`src/rtl/fpu_ctrl_pkg.sv`:
```
// rtl/fpu_ctrl_pkg.sv - shared opcodes, flag indices, requester ids and FSM states
package fpu_ctrl_pkg;

   // FPU operation codes
   localparam logic [2:0] OP_ADD  = 3'd0;
   localparam logic [2:0] OP_SUB  = 3'd1;
   localparam logic [2:0] OP_MUL  = 3'd2;
   localparam logic [2:0] OP_DIV  = 3'd3;
   localparam logic [2:0] OP_SQRT = 3'd4;
   localparam logic [2:0] OP_CMP  = 3'd5;

   // bit positions inside the exception flag vector
   localparam int FLAG_NV = 4;
   localparam int FLAG_DZ = 3;
   localparam int FLAG_OF = 2;
   localparam int FLAG_UF = 1;
   localparam int FLAG_NX = 0;

   // requester ids: 0 = Wishbone command path, 1 = logic-analyzer path
   localparam logic REQ_ID0 = 1'b0;
   localparam logic REQ_ID1 = 1'b1;

   typedef enum logic [1:0] {
      ST_IDLE  = 2'd0,
      ST_ISSUE = 2'd1,
      ST_WAIT  = 2'd2,
      ST_RESP  = 2'd3
   } state_t;

endpackage

```
`src/rtl/fpu_op_arbiter_rr_arbiter2.sv`:
```
// rtl/fpu_op_arbiter_rr_arbiter2.sv - two-way round-robin grant, purely combinational
module rr_arbiter2
   import fpu_ctrl_pkg::*;
(
   input  logic i_valid0,
   input  logic i_valid1,
   input  logic i_last_grant,
   output logic o_gnt_valid,
   output logic o_gnt_id
);

   assign o_gnt_valid = i_valid0 | i_valid1;

   // a lone requester always wins; on a tie the one not served last wins
   assign o_gnt_id = (i_valid0 && i_valid1)
                   ? ((i_last_grant == REQ_ID0) ? REQ_ID1 : REQ_ID0)
                   : (i_valid1 ? REQ_ID1 : REQ_ID0);

endmodule

```
`src/rtl/fpu_op_arbiter.sv`:
```
// rtl/fpu_op_arbiter.sv - schedules one shared FPU datapath between two requesters
module fpu_op_arbiter
   import fpu_ctrl_pkg::*;
#(
   parameter int DATA_W      = 32,
   parameter int OP_W        = 3,
   parameter int FLAG_W      = 5,
   parameter int TIMEOUT_CYC = 64
) (
   input  logic              wb_clk_i,
   input  logic              wb_rst_i,
   input  logic              req0_valid,
   output logic              req0_ready,
   input  logic [OP_W-1:0]   req0_op,
   input  logic [DATA_W-1:0] req0_a,
   input  logic [DATA_W-1:0] req0_b,
   output logic              rsp0_valid,
   output logic [DATA_W-1:0] rsp0_result,
   output logic [FLAG_W-1:0] rsp0_flags,
   output logic              rsp0_timeout,
   input  logic              req1_valid,
   output logic              req1_ready,
   input  logic [OP_W-1:0]   req1_op,
   input  logic [DATA_W-1:0] req1_a,
   input  logic [DATA_W-1:0] req1_b,
   output logic              rsp1_valid,
   output logic [DATA_W-1:0] rsp1_result,
   output logic [FLAG_W-1:0] rsp1_flags,
   output logic              rsp1_timeout,
   output logic              fpu_start,
   output logic [OP_W-1:0]   fpu_op,
   output logic [DATA_W-1:0] fpu_a,
   output logic [DATA_W-1:0] fpu_b,
   input  logic              fpu_done,
   input  logic [DATA_W-1:0] fpu_result,
   input  logic [FLAG_W-1:0] fpu_flags,
   output logic              busy
);

   localparam int CNT_W = (TIMEOUT_CYC > 2) ? $clog2(TIMEOUT_CYC) : 1;
   localparam logic [CNT_W-1:0] CNT_LAST = CNT_W'(TIMEOUT_CYC - 1);

   state_t            r_state;
   state_t            w_state_nxt;
   logic              r_last_grant;
   logic              r_owner;
   logic [CNT_W-1:0]  r_cnt;
   logic              r_fpu_start;
   logic [OP_W-1:0]   r_fpu_op;
   logic [DATA_W-1:0] r_fpu_a;
   logic [DATA_W-1:0] r_fpu_b;
   logic              r_rsp0_valid;
   logic [DATA_W-1:0] r_rsp0_result;
   logic [FLAG_W-1:0] r_rsp0_flags;
   logic              r_rsp0_timeout;
   logic              r_rsp1_valid;
   logic [DATA_W-1:0] r_rsp1_result;
   logic [FLAG_W-1:0] r_rsp1_flags;
   logic              r_rsp1_timeout;

   logic              w_gnt_valid;
   logic              w_gnt_id;
   logic              w_hs;
   logic              w_cnt_last;
   logic              w_finish;
   logic [OP_W-1:0]   w_sel_op;
   logic [DATA_W-1:0] w_sel_a;
   logic [DATA_W-1:0] w_sel_b;
   logic [DATA_W-1:0] w_res;
   logic [FLAG_W-1:0] w_flags;
   logic              w_to;

   rr_arbiter2 u_rr (
      .i_valid0    (req0_valid),
      .i_valid1    (req1_valid),
      .i_last_grant(r_last_grant),
      .o_gnt_valid (w_gnt_valid),
      .o_gnt_id    (w_gnt_id)
   );

   // a handshake happens whenever we are idle and somebody is asking
   assign w_hs       = (r_state == ST_IDLE) && w_gnt_valid;
   assign req0_ready = w_hs && (w_gnt_id == REQ_ID0);
   assign req1_ready = w_hs && (w_gnt_id == REQ_ID1);

   assign w_sel_op = (w_gnt_id == REQ_ID1) ? req1_op : req0_op;
   assign w_sel_a  = (w_gnt_id == REQ_ID1) ? req1_a  : req0_a;
   assign w_sel_b  = (w_gnt_id == REQ_ID1) ? req1_b  : req0_b;

   assign w_cnt_last = (r_cnt == CNT_LAST);
   assign w_finish   = (r_state == ST_WAIT) && (fpu_done || w_cnt_last);

   // done beats the timeout limit when both land on the same cycle
   assign w_res   = fpu_done ? fpu_result : '0;
   assign w_flags = fpu_done ? fpu_flags : '0;
   assign w_to    = ~fpu_done;

   assign busy         = (r_state != ST_IDLE);
   assign fpu_start    = r_fpu_start;
   assign fpu_op       = r_fpu_op;
   assign fpu_a        = r_fpu_a;
   assign fpu_b        = r_fpu_b;
   assign rsp0_valid   = r_rsp0_valid;
   assign rsp0_result  = r_rsp0_result;
   assign rsp0_flags   = r_rsp0_flags;
   assign rsp0_timeout = r_rsp0_timeout;
   assign rsp1_valid   = r_rsp1_valid;
   assign rsp1_result  = r_rsp1_result;
   assign rsp1_flags   = r_rsp1_flags;
   assign rsp1_timeout = r_rsp1_timeout;

   // FSM state register
   always_ff @(posedge wb_clk_i) begin
      if (wb_rst_i) r_state <= ST_IDLE;
      else          r_state <= w_state_nxt;
   end

   // FSM next-state: IDLE -> ISSUE -> WAIT (until done/timeout) -> RESP -> IDLE
   always_comb begin
      w_state_nxt = r_state;
      case (r_state)
         ST_IDLE:  if (w_gnt_valid) w_state_nxt = ST_ISSUE;
         ST_ISSUE: w_state_nxt = ST_WAIT;
         ST_WAIT:  if (w_finish) w_state_nxt = ST_RESP;
         ST_RESP:  w_state_nxt = ST_IDLE;
         default:  w_state_nxt = ST_IDLE;
      endcase
   end

   // operand latch, issue pulse, timeout counter and per-requester response registers
   always_ff @(posedge wb_clk_i) begin
      if (wb_rst_i) begin
         r_last_grant   <= REQ_ID1;
         r_owner        <= REQ_ID0;
         r_cnt          <= '0;
         r_fpu_start    <= 1'b0;
         r_fpu_op       <= '0;
         r_fpu_a        <= '0;
         r_fpu_b        <= '0;
         r_rsp0_valid   <= 1'b0;
         r_rsp0_result  <= '0;
         r_rsp0_flags   <= '0;
         r_rsp0_timeout <= 1'b0;
         r_rsp1_valid   <= 1'b0;
         r_rsp1_result  <= '0;
         r_rsp1_flags   <= '0;
         r_rsp1_timeout <= 1'b0;
      end else begin
         r_fpu_start  <= w_hs;
         r_rsp0_valid <= 1'b0;
         r_rsp1_valid <= 1'b0;
         if (w_hs) begin
            r_fpu_op <= w_sel_op;
            r_fpu_a  <= w_sel_a;
            r_fpu_b  <= w_sel_b;
            r_owner  <= w_gnt_id;
         end
         if (r_state == ST_ISSUE) begin
            r_cnt <= '0;
         end else if ((r_state == ST_WAIT) && !w_finish) begin
            r_cnt <= r_cnt + CNT_W'(1);
         end
         if (w_finish) begin
            if (r_owner == REQ_ID0) begin
               r_rsp0_valid   <= 1'b1;
               r_rsp0_result  <= w_res;
               r_rsp0_flags   <= w_flags;
               r_rsp0_timeout <= w_to;
            end else begin
               r_rsp1_valid   <= 1'b1;
               r_rsp1_result  <= w_res;
               r_rsp1_flags   <= w_flags;
               r_rsp1_timeout <= w_to;
            end
         end
         if (r_state == ST_RESP) r_last_grant <= r_owner;
      end
   end

endmodule

```
`config.mk`:
```
export PLATFORM = ihp-sg13g2
export DESIGN_NAME = fpu_op_arbiter
export DESIGN_NICKNAME = d
export VERILOG_FILES = /design/src/rtl/fpu_ctrl_pkg.sv /design/src/rtl/fpu_op_arbiter_rr_arbiter2.sv /design/src/rtl/fpu_op_arbiter.sv
export SDC_FILE = /design/constraint.sdc
export NUM_CORES = 1
export LEC_CHECK = 0
export BUFFER_PORTS_ARGS = -buffer_cell sg13g2_buf_2
export CAP_MARGIN = 20
export CELL_PAD_IN_SITES_DETAIL_PLACEMENT = 1
export CELL_PAD_IN_SITES_GLOBAL_PLACEMENT = 1
export CORE_MARGIN = 18
export CORE_UTILIZATION = 35
export CTS_CLUSTER_SIZE = 8
export DETAILED_ROUTE_END_ITERATION = 6
export HOLD_SLACK_MARGIN = 0.15
export PLACE_DENSITY_LB_ADDON = 0.1
export SETUP_SLACK_MARGIN = 0.2
export SLEW_MARGIN = 20
export SYNTH_ARGS = -nofsm -noshare
export SYNTH_HDL_FRONTEND = slang
export SYNTH_SLANG_ARGS = --single-unit
```
`constraint.sdc`:
```
create_clock -name wb_clk_i -period 1 [get_ports wb_clk_i]
set_input_delay 0.25 -clock wb_clk_i [delete_from_list [all_inputs] [get_ports wb_clk_i]]
set_output_delay 0.25 -clock wb_clk_i [all_outputs]
set_load 0.05 [all_outputs]
```
# == Word-level counts from Yosys, hierarchy flattened ==
# Index checks and enable logic that the tools add are counted.
# classes
addsub,1
n_mul,0
div,0
n_lt_le_gt_ge,0
n_eq_ne,6
shifts,0
muxes,13
bitwise,5
reduce_logical,15
# op_table
op,n
32-bit two-way mux,3
2-bit case mux with 4 select lines,1
6-bit by 1-bit adder with 6-bit output (second input constant),1
6-bit equality test (second input constant),1
1-bit logical AND,6
2-bit AND reduction,3
1-bit two-way mux,5
5-bit two-way mux,1
2-bit equality test (second input constant),2
2-bit two-way mux,2
2-bit != test (second input constant),2
1-bit NOT,4
2-bit OR reduction,2
3-bit two-way mux,1
2-bit by 1-bit equality test with 1-bit output (second input constant),1
2-bit logical NOT,1
2-bit nonzero test,1
1-bit logical NOT,1
1-bit logical OR,1
1-bit OR,1
# word_totals
regBits,156
latchBits,0
ramBits,0
rom_bits,0
mem_count,0

# == Longest topological paths before layout ==
# Gate-level depths: netlist of run 1.
# depth
ltp_word,5
depth_mapped,8
mapped_depth_nobuf,5

# == Hierarchy ==
# From an unflattened synthesis of run 1, not the netlist that was laid out.
# unflattened
hier_cells,786
hier_area_um2,13965.4
# by_module_without_submodules
mod,instances,cells_each,area_per_inst_um2
fpu_op_arbiter,1,783,13941.8
rr_arbiter2,1,3,23.6

# == Worst setup path before layout of run 1 ==
# Ideal clock, no wire load.
# synth_path
path_kind,reg2reg
from,reg r_state[1]
to,reg r_fpu_a[10] (netlist: fpu_a[10])
setup_time_ns,0.124
t_arrival_ns,0.909
slack_ns,-0.034
stages_incl_launch_ff,9
n_path_buf,3
period_less_slack_ns,1.034
path_cell_list,dfrbpq_1 buf_16 nor2_2 inv_1 nor2_2 buf_8 buf_8 o21ai_1 a21oi_1
# synth_via
elab_chain_len,2
# synth_lines
item,line,text
start: declaration,fpu_op_arbiter.sv:43,state_t r_state;
start signal: assignment,fpu_op_arbiter.sv:115,else r_state <= w_state_nxt;
2-bit logical NOT,fpu_op_arbiter.sv:82,assign w_hs = (r_state == ST_IDLE) && w_gnt_valid;
1-bit logical AND,fpu_op_arbiter.sv:82,
end signal: assignment,fpu_op_arbiter.sv:154,r_fpu_a <= w_sel_a;
end: declaration,fpu_op_arbiter.sv:50,logic [DATA_W-1:0] r_fpu_a;
# No other way between the ends.
# A chain may end at the register's enable or synchronous reset.

# == Worst setup path in the final report of run 1 ==
# layout_path
from,reg r_state[0]
to,reg r_fpu_b[5] (netlist: fpu_b[5])
# layout_via
elab_chain_len,2
# layout_lines
item,line,text
2-bit logical NOT,fpu_op_arbiter.sv:82,
1-bit logical AND,fpu_op_arbiter.sv:82,
end signal: assignment,fpu_op_arbiter.sv:155,r_fpu_b <= w_sel_b;
end: declaration,fpu_op_arbiter.sv:51,logic [DATA_W-1:0] r_fpu_b;
# No other way between the ends.

==> results of run 1 <==
flip-flops by register name, indices dropped and copies added (netlist names):
register      flops
r_owner           1
r_last_grant      1
fpu_b            32
rsp0_valid        1
fpu_start         1
rsp1_result      32
rsp1_flags        5
rsp0_result      32
rsp0_timeout      1
r_state           2
r_cnt             6
rsp1_valid        1
fpu_a            32
rsp0_flags        5
fpu_op            3
rsp1_timeout      1
power by group:
group          total (mW)  internal, mW  switching [mW]
Sequential           9.20          8.98           0.226
Clock                7.31          4.77            2.53
Combinational        4.25          2.17            2.07
Total                20.8          15.9            4.83
cell usage after synthesis, types with 5 or more instances:
cell type	n
buf_4	15
nor3_1	5
inv_1	5
nand3_1	5
o21ai_1	124
a22oi_1	44
dfrbpq_1	156
buf_1	24
buf_8	20
a21oi_1	150
buf_2	13
a21o_1	24
nand2_1	123
nor2_1	5
per-layer routing:
| metal | GRT usage (%) | share of wire, % | up-vias |
|---|---|---|---|
| Metal5 | 0 | 0.044 | - |
| Metal4 | 0.364 | 5.6 | 10 |
| Metal3 | 20.6 | 40 | 506 |
| Metal2 | 36.8 | 55 | 5261 |
| Metal1 | - | - | 4542 |
worst paths after layout:
check / slack (ns) / to / from
worst max-delay path: -0.28 / fpu_b[5] / r_state[0]
worst min-delay path: 0.16 / fpu_a[17] / req1_a[17]
worst max register to register: -0.28 / fpu_b[5] / r_state[0]
worst min register to register: 0.31 / rsp1_timeout / rsp1_timeout
cell usage in the layout (no fill, tap or decap), drive strengths merged:
master and n:
buf 722, dlygate4sd3 166, tiehi 156, dfrbpq 156
a21oi 151, nand2 125, o21ai 124, a22oi 44
a21o 24, inv 9, nor2 9, nor3 6
and3 6, nand3 5, nand2b 5, nor2b 2
nand3b 2, and2 2, mux2 1, nand4 1
and4 1, or2 1
what timing repair did:
item / CTS / global route
hold endpoints to repair: 141 / 0
pin swaps: 32 / 124
resized for setup: 535 / 207
hold buffers: 166 / 0
cloned: 0 / 0
setup endpoints to repair: 304 / 305
setup buffers: 122 / 73
worst max-delay path: stages, from the launching register on:
cell and delay [ns]:
dfrbpq_2 0.19, nor2_2 0.08, buf_2 0.10, buf_1 0.08, buf_1 0.09, nand2b_1 0.09
buf_8 0.13, buf_8 0.09, buf_16 0.07, a22oi_1 0.12, a21oi_2 0.09
cell families after synthesis:
kind of cell / synth area share [%]
AO/OA/AOI/OAI: 24.4
buffers and inverters: 8.53
flip-flops: 56.9
multiplexers: 0.135
other: 0.0540
AND/OR/NAND/NOR: 9.93
cell type report:
| type | count | area (um^2) | share of cell area (%) |
|---|---|---|---|
| Inverter | 5 | 30.8 | 0.109 |
| Timing Repair Buffer | 838 | 12300 | 43.3 |
| Clock buffer | 50 | 1510 | 5.32 |
| Tie cell | 156 | 1130 | 3.99 |
| Multi-Input combinational cell | 509 | 5500 | 19.4 |
| Clock inverter | 4 | 21.8 | 0.0767 |
| Sequential cell | 156 | 7910 | 27.8 |
==> flow_summary.yaml, run 1 <==
detailed_routing:
  drt_wl_total_um: 71100
  vias_per_cell: 6.01
  drc: 0
  drt-wirelength-per-cell_um: 41.4
  wl_metal3_um: 28100
  metal2_length_um: 38900
  drt_iter0_markers: 955
  ant_nets: 0
  drt-pass1-iter-count: 5
  wl_metal4_um: 4020
  num_vias: 10300
timing:
  hold_viol_final: 0
  fmax_mhz: 783
  hold_ws_ns: 0.161
  worstMarginPinSlew_ns: 0.286
  finalCriticalPeriod_ns: 1.28
  setup_tns_ns: -26.88
  finalMaxSlewViolations: 0
  worst_slack_ns: -0.277
  drv_fanout: 1
  clock_skew_ns: 0.0113
  relSlewSlack_pct: 88.6
  period_share_pct: 128
  rsz0062_at_grt: "true"
  final-setup-viol-count: 156
die:
  coreArea_um2: 37700
  die_area_um2: 53800
  die_h_um: 232
  ioPinCount: 325
  rows: 51
  initial_core_util_pct: 35.7
  die_x_um: 232
  tap_cells: 0
critical_path:
  arrival_ns: 1.52
  crit_required_ns: 1.25
  worstRegToRegCells: 10
  cp_max_fo: 7
  worstSetupPathType: "register to register"
  cp-end-kind: "register"
  start_kind: "register"
worst_hold_path:
  worstHoldPathCells: 3
  hp-class: "primary input to register"
synthesis:
  synth_area_leaders: "dfrbpq_1 57%, a21oi_1 10%, o21ai_1 8.4%"
  synth_area_um2: 13400
  yosysWarnings: 1
  synth_ff_type: "dfrbpq_1"
  synthCells: 746
  synth_top_area_share_pct: 56.9
  avgSynthCellArea_um2: 18.0
  synth_largest_area_cell: "dfrbpq_1"
  seq_area_frac_synth_pct: 56.9
  synth.distinct_cells: 32
  ys_ff_latch: 156
global_route:
  antenna_found_initial: 0
  track_usage_pct: 14.0
  overflow: 0
  grt_max_degree: 17
  grt_pass1_vias: 9958
  grt_pass1_wl_um: 84300
clock_tree:
  htree_levels: 5
  cts_tree: "built"
  clk_pin_slew_worst_paths_ns: 0.03
  ctsRootBufferMaster: "buf_8"
  cts.sinks: 156
  clock_latency_ns: 0.38
  cts_made_buffers: 49
  clockBufferDepth: 3
finish:
  num-fill-cells: 2152
  post-route-cell-area_um2: 28400
  antenna_cells: 0
  finalNonFillerCells: 1718
  drive_gt1_share_pct: 49.7
  synthToLayoutAreaGrowth_pct: 111
  utilization_pct: 75.4
  fin_nets: 1891
power_and_ir_drop:
  irDropWorstVdd_mv: 18.9
  leakage_nw: 741
  finalPower_mw: 20.8
  cellPowerDensity_nw_per_um2: 731
placed_design:
  pre_cts_ws_ns: -0.0770
  place_inst: 1303
  place.gp.congestion: 0.603
  port_buffers: 324
  hpwl_um: 31500
  placed_area_um2: 18300
flow_run:
  cap_violations: 0
outcome:
  violations: "fanout limit, setup timing"
  status: "finished with violations"
No activity file was read; power rests on OpenSTA's default activity.
==> run 2, diff against run 1 <==
Settings changed: RECOVER_POWER from default to 100.
==> run 2 against run 1 <==
Against the previous run: critical path type unchanged; first-iteration DRC count down 4.5%; hold slack worse by 0.0044 ns; sequential share of layout area down 0.057 points; the flow still finishes with violations (fanout limit, setup timing); combinational power down 3%.
==> flow_summary.yaml, run 2 (synthesized netlist as in run 1, its figures left out) <==
outcome:
  status: "finished with violations"
  violations: "fanout limit, setup timing"
die:
  ioPinCount: 325
  coreArea_um2: 37700
  rows: 51
  die_x_um: 232
  tap_cells: 0
  initial_core_util_pct: 35.7
  die_area_um2: 53800
  die_h_um: 232
critical_path:
  cp_max_fo: 5
  crit_required_ns: 1.25
  r2r_slack_ns: -0.29
  cp_common_cell: "buf_1"
  worstRegToRegCells: 8
  crit_slowest_cell: "o21ai_1"
  arrival_ns: 1.53
  worstSetupPathType: "register to register"
  reg2reg_from: "r_state[1]"
  max_stage_delay_ns: 0.21
  start_kind: "register"
  cp-end-kind: "register"
  reg2reg_to: "rsp0_result[11]"
  path_cells: "buf_1, buf_2, nor2b_2, nand2b_2, buf_8, buf_1, o21ai_1, a21oi_2"
finish:
  fin_nets: 1891
  final_cell_mix: "219 x buf_1, 217 x buf_2, 191 x buf_8"
  drive_gt1_share_pct: 44.1
  antenna_cells: 0
  finalNonFillerCells: 1718
  final_common_cell: "buf_1"
  synthToLayoutAreaGrowth_pct: 107
clock_tree:
  cts.sinks: 156
  cts_made_buffers: 49
  clk_pin_slew_worst_paths_ns: 0.03
  clock_latency_ns: 0.38
  cts_tree: "built"
  ctsRootBufferMaster: "buf_8"
  htree_levels: 5
  clockBufferDepth: 3
global_route:
  grt_pass1_wl_um: 84300
  antenna_found_initial: 0
  grt_max_degree: 17
  grt_use_metal4_pct: 0.364
  grt_pass1_vias: 9958
  grt_use_metal3_pct: 20.6
  track_usage_pct: 14.0
  grt_use_metal2_pct: 36.8
  top_usage_layer: "Metal2"
  overflow: 0
detailed_routing:
  drc: 0
  ant_nets: 0
  drt_wl_total_um: 71400
  drt-wirelength-per-cell_um: 41.6
  drt-pass1-iter-count: 5
  num_vias: 10400
  drt_iter0_markers: 912
  vias_per_cell: 6.04
worst_hold_path:
  worstHoldPathCells: 3
  hp-class: "primary input to register"
  hold_start: "req1_a[17]"
  hold_path_end: "fpu_a[17]"
timing:
  fmax_mhz: 776
  period_share_pct: 129
  drv_fanout: 1
  finalCriticalPeriod_ns: 1.29
  hold_viol_final: 0
  finalMaxSlewViolations: 0
  relSlewSlack_pct: 88.4
  rsz0062_at_grt: "true"
  worst_slack_ns: -0.289
  final-setup-viol-count: 157
  clock_skew_ns: 0.0115
  worstMarginPinSlew_ns: 0.292
power_and_ir_drop:
  irDropWorstVdd_mv: 17.4
  finalPower_mw: 20.6
  cellPowerDensity_nw_per_um2: 739
  leakage_nw: 756
flow_run:
  cap_violations: 0
placed_design:
  place_inst: 1303
  hpwl_um: 31500
  port_buffers: 324
  place.gp.congestion: 0.603
## run 2: cell count changes in the layout (fill, tap and decap cells not counted)
| cell | delta |
|---|---|
| buf_4 | +43 |
| dfrbpq_1 | +95 |
| dfrbpq_2 | -95 |
| buf_8 | -43 |
## run 2: layout make-up
type	count	area, um^2
tie	156	1130
timing repair buffer	838	11900
multi-input combinational	509	5500
clock buffer	50	1510
inverter	5	30.8
fill	2208	9820
sequential	156	7740
clock inverter	4	21.8
## run 2: worst max-delay path by stage
stage                 startpoint              end  slack, ns  cells after the start
floorplan               r_cnt[1]  rsp0_result[12]       0.04                      8
global placement      req0_valid         fpu_a[1]      -0.07                      7
detailed placement    req0_valid        fpu_b[19]      -0.08                      7
CTS                 r_last_grant       req0_ready      -0.24                      4
global route          r_state[0]         fpu_b[7]      -0.37                      9
finish                r_state[1]  rsp0_result[11]      -0.29                      8
## run 2: worst max-delay path: cells and delay by family, from the launching register on
| family | cells | cell delay (ns) |
|---|---|---|
| buffers and inverters | 4 | 0.38 |
| AOI/OAI and AO/OA | 2 | 0.32 |
| and+or+nand+nor | 2 | 0.27 |
| DFF | 1 | 0.19 |
## run 2: repair_timing
action / in CTS / in global routing
pin swaps: 32 / 124
hold buffers: 166 / 0
setup endpoints to repair: 304 / 305
gates resized for setup: 535 / 207
setup buffers: 122 / 73
hold endpoints to repair: 141 / 0
## run 2: metal layers
| metal | up-vias | routed length (um) | share of wire (%) |
|---|---|---|---|
| Metal5 | - | 108 | 0.15 |
| Metal2 | 5340 | 39300 | 55 |
| Metal1 | 4539 | - | - |
| Metal3 | 474 | 28300 | 40 |
| Metal4 | 16 | 3700 | 5.2 |
## run 2: metrics by stage
step	hold slack, ns	cell area, um^2	setup slack, ns	TNS, ns	util, %
final	0.156	27800	-0.289	-26.49	73.9
after global routing	0.153	27800	-0.373	-37.36	73.9
after CTS	0.152	26500	-0.237	-8.72	70.3
after detailed placement	0.282	18300	-0.0770	-3.42	48.6
after global placement	0.277	18300	-0.0721	-1.65	48.6
after floorplan	0.284	14900	0.0402	0	-
## run 2: report_power, final
| group | internal [mW] | switching, mW |
|---|---|---|
| clock network | 4.77 | 2.54 |
| registers | 8.92 | 0.201 |
| logic | 2.04 | 2.08 |
==> run 3, diff against run 2 <==
Settings changed: SYNTH_HIERARCHICAL from default to 1.
==> run 3 against run 2 <==
Against the previous run: the flow still finishes with violations (fanout limit, setup timing); critical path type unchanged; non-clock buffer count is 121 lower; area after synthesis is 4.0% higher; cell area is 1.2% lower; clock power is 3.4% lower.
==> flow_summary.yaml, run 3 <==
detailed_routing:
  drc: 0
  metal2_length_um: 31200
  num_vias: 8781
  drt_wl_total_um: 53900
  drt_iter0_markers: 541
  drt-wirelength-per-cell_um: 32.9
  vias_per_cell: 5.35
  wl_metal4_um: 1570
  wl_metal3_um: 21100
  drt-pass1-iter-count: 5
  ant_nets: 0
critical_path:
  arrival_ns: 1.60
  crit_required_ns: 1.24
  cp_max_fo: 3
  start_kind: "register"
  worstSetupPathType: "register to register"
  cp-end-kind: "register"
  r2r_slack_ns: -0.36
finish:
  final_cell_mix: "237 x buf_8, 213 x buf_2, 211 x buf_1"
  multi_input_area_um2: 6220
  post-route-cell-area_um2: 27500
  fin_nets: 1814
  final_common_cell: "buf_8"
  antenna_cells: 0
  utilization_pct: 70.3
  drive_gt1_share_pct: 51.7
  num-fill-cells: 2293
  final-seq-area_um2: 7910
  synthToLayoutAreaGrowth_pct: 97.0
synthesis:
  avgSynthCellArea_um2: 17.8
  ys_ff_latch: 156
  synthCells: 786
  yosysWarnings: 4
  synth_top_area_share_pct: 54.7
  synthTopCellsByCount: "156 x dfrbpq_1, 141 x nor2_1, 83 x nand2_1"
  synth_most_common_cell: "dfrbpq_1"
  synth_area_um2: 14000
  synth_ff_type: "dfrbpq_1"
  synth_largest_area_cell: "dfrbpq_1"
  synth.distinct_cells: 26
  synth_area_leaders: "dfrbpq_1 55%, mux2_1 9.0%, nor2_1 7.3%"
  seq_area_frac_synth_pct: 54.7
placed_design:
  place.gp.congestion: 0.581
  placed_area_um2: 19100
  pre_cts_ws_ns: -0.227
  port_buffers: 324
  hpwl_um: 31700
timing:
  finalCriticalPeriod_ns: 1.36
  relSlewSlack_pct: 88.3
  worstMarginPinSlew_ns: 0.294
  final-setup-viol-count: 152
  period_share_pct: 136
  clock_skew_ns: 0.00590
  rsz0062_at_grt: "true"
  fmax_mhz: 737
  worst_slack_ns: -0.357
  drv_fanout: 1
  hold_viol_final: 0
  finalMaxSlewViolations: 0
  setup_tns_ns: -19.19
global_route:
  grt_pass1_wl_um: 68400
  track_usage_pct: 10.9
  antenna_found_initial: 0
  grt_max_degree: 17
  overflow: 0
  grt_pass1_vias: 8830
die:
  rows: 52
  die_area_um2: 55600
  initial_core_util_pct: 35.7
  ioPinCount: 325
  die_h_um: 236
  coreArea_um2: 39200
  tap_cells: 0
  die_x_um: 236
clock_tree:
  clk_pin_slew_worst_paths_ns: 0.03
  clockBufferDepth: 3
  cts_tree: "built"
  cts_made_buffers: 49
  htree_levels: 5
  cts.sinks: 156
  clock_latency_ns: 0.37
  ctsRootBufferMaster: "buf_8"
power_and_ir_drop:
  irDropWorstVdd_mv: 16.4
  pwr-share-clk_pct: 33.7
  p_int_mw: 16.2
  pwr-share-seq_pct: 44.5
  leakage_nw: 885
  sw_frac_of_total_pct: 22.5
  cellPowerDensity_nw_per_um2: 761
  pwr-share-comb_pct: 21.8
  p_sw_mw: 4.72
outcome:
  violations: "fanout limit, setup timing"
  status: "finished with violations"
worst_hold_path:
  hp-class: "primary input to register"
flow_run:
  cap_violations: 0
==> run 3: what timing repair did <==
action / in CTS / in global routing
hold buffers: 50 / 3
hold endpoints to repair: 82 / 2
cloned: 0 / 0
pin swaps: 23 / 108
gates resized for setup: 497 / 247
setup buffers: 113 / 86
setup endpoints to repair: 303 / 305
==> run 3: worst paths after layout <==
check,cells past startpoint,endpoint,start
setup / recovery,13,r_owner,r_state[1]
hold reg to reg,2,r_cnt[5],r_cnt[5]
hold / removal,4,fpu_a[30],req0_a[30]
setup reg to reg,13,r_owner,r_state[1]
==> run 3: power by group through the flow <==
stage	combinational (mW)	clock, mW	sequential, mW
floorplan	1.06	0	9.79
global placement	2.77	0	9.17
detailed placement	2.79	0	9.18
CTS	3.90	7.05	9.27
global route	4.80	7.41	9.34
finish	4.56	7.07	9.32
==> run 3: routing by layer <==
layer,part of all wire [%],track usage (%),up-vias
Metal2,58,28.5,4234
Metal4,2.9,0.0786,7
Metal3,39,16.3,208
Metal5,0.11,0,-
Metal1,-,-,4332
==> run 3: critical path: stages (launching register included) <==
cell	delay, ns
dfrbpq_2	0.18
nor2_2	0.11
and2_2	0.16
nand2_2	0.08
buf_1	0.09
buf_2	0.08
buf_2	0.08
buf_1	0.06
buf_1	0.06
buf_1	0.07
buf_1	0.07
buf_2	0.07
buf_2	0.07
a21oi_1	0.06
==> run 3: cells by family (layout without fill, tap and decap cells) <==
group / count (synthesis) / after routing / synth area share [%]
other: 1 / 156 / 0.0520
and+or+nand+nor: 323 / 323 / 18.4
DFF: 156 / 156 / 54.7
muxes: 69 / 69 / 8.96
buffers and inverters: 77 / 777 / 7.46
AOI/OAI and AO/OA: 160 / 160 / 10.4
==> run 3: through the flow <==
step	hold slack (ns)	instances	total power, mW
2_1_floorplan	0.278	941	10.9
3_3_place_gp	0.279	1335	11.9
3_5_place_dp	0.279	1335	12.0
4_1_cts	0.151	1552	20.2
5_1_grt	0.148	1641	21.5
6_report	0.175	1641	20.9
==> run 3: area by class of cell <==
cell class                      instances  share of cell area [%]
Clock inverter                          4                  0.0792
Timing Repair Buffer                  717                    38.7
Clock buffer                           50                    5.49
Tie cell                              156                    4.12
Inverter                                6                   0.191
Multi-Input combinational cell        552                    22.6
Sequential cell                       156                    28.8
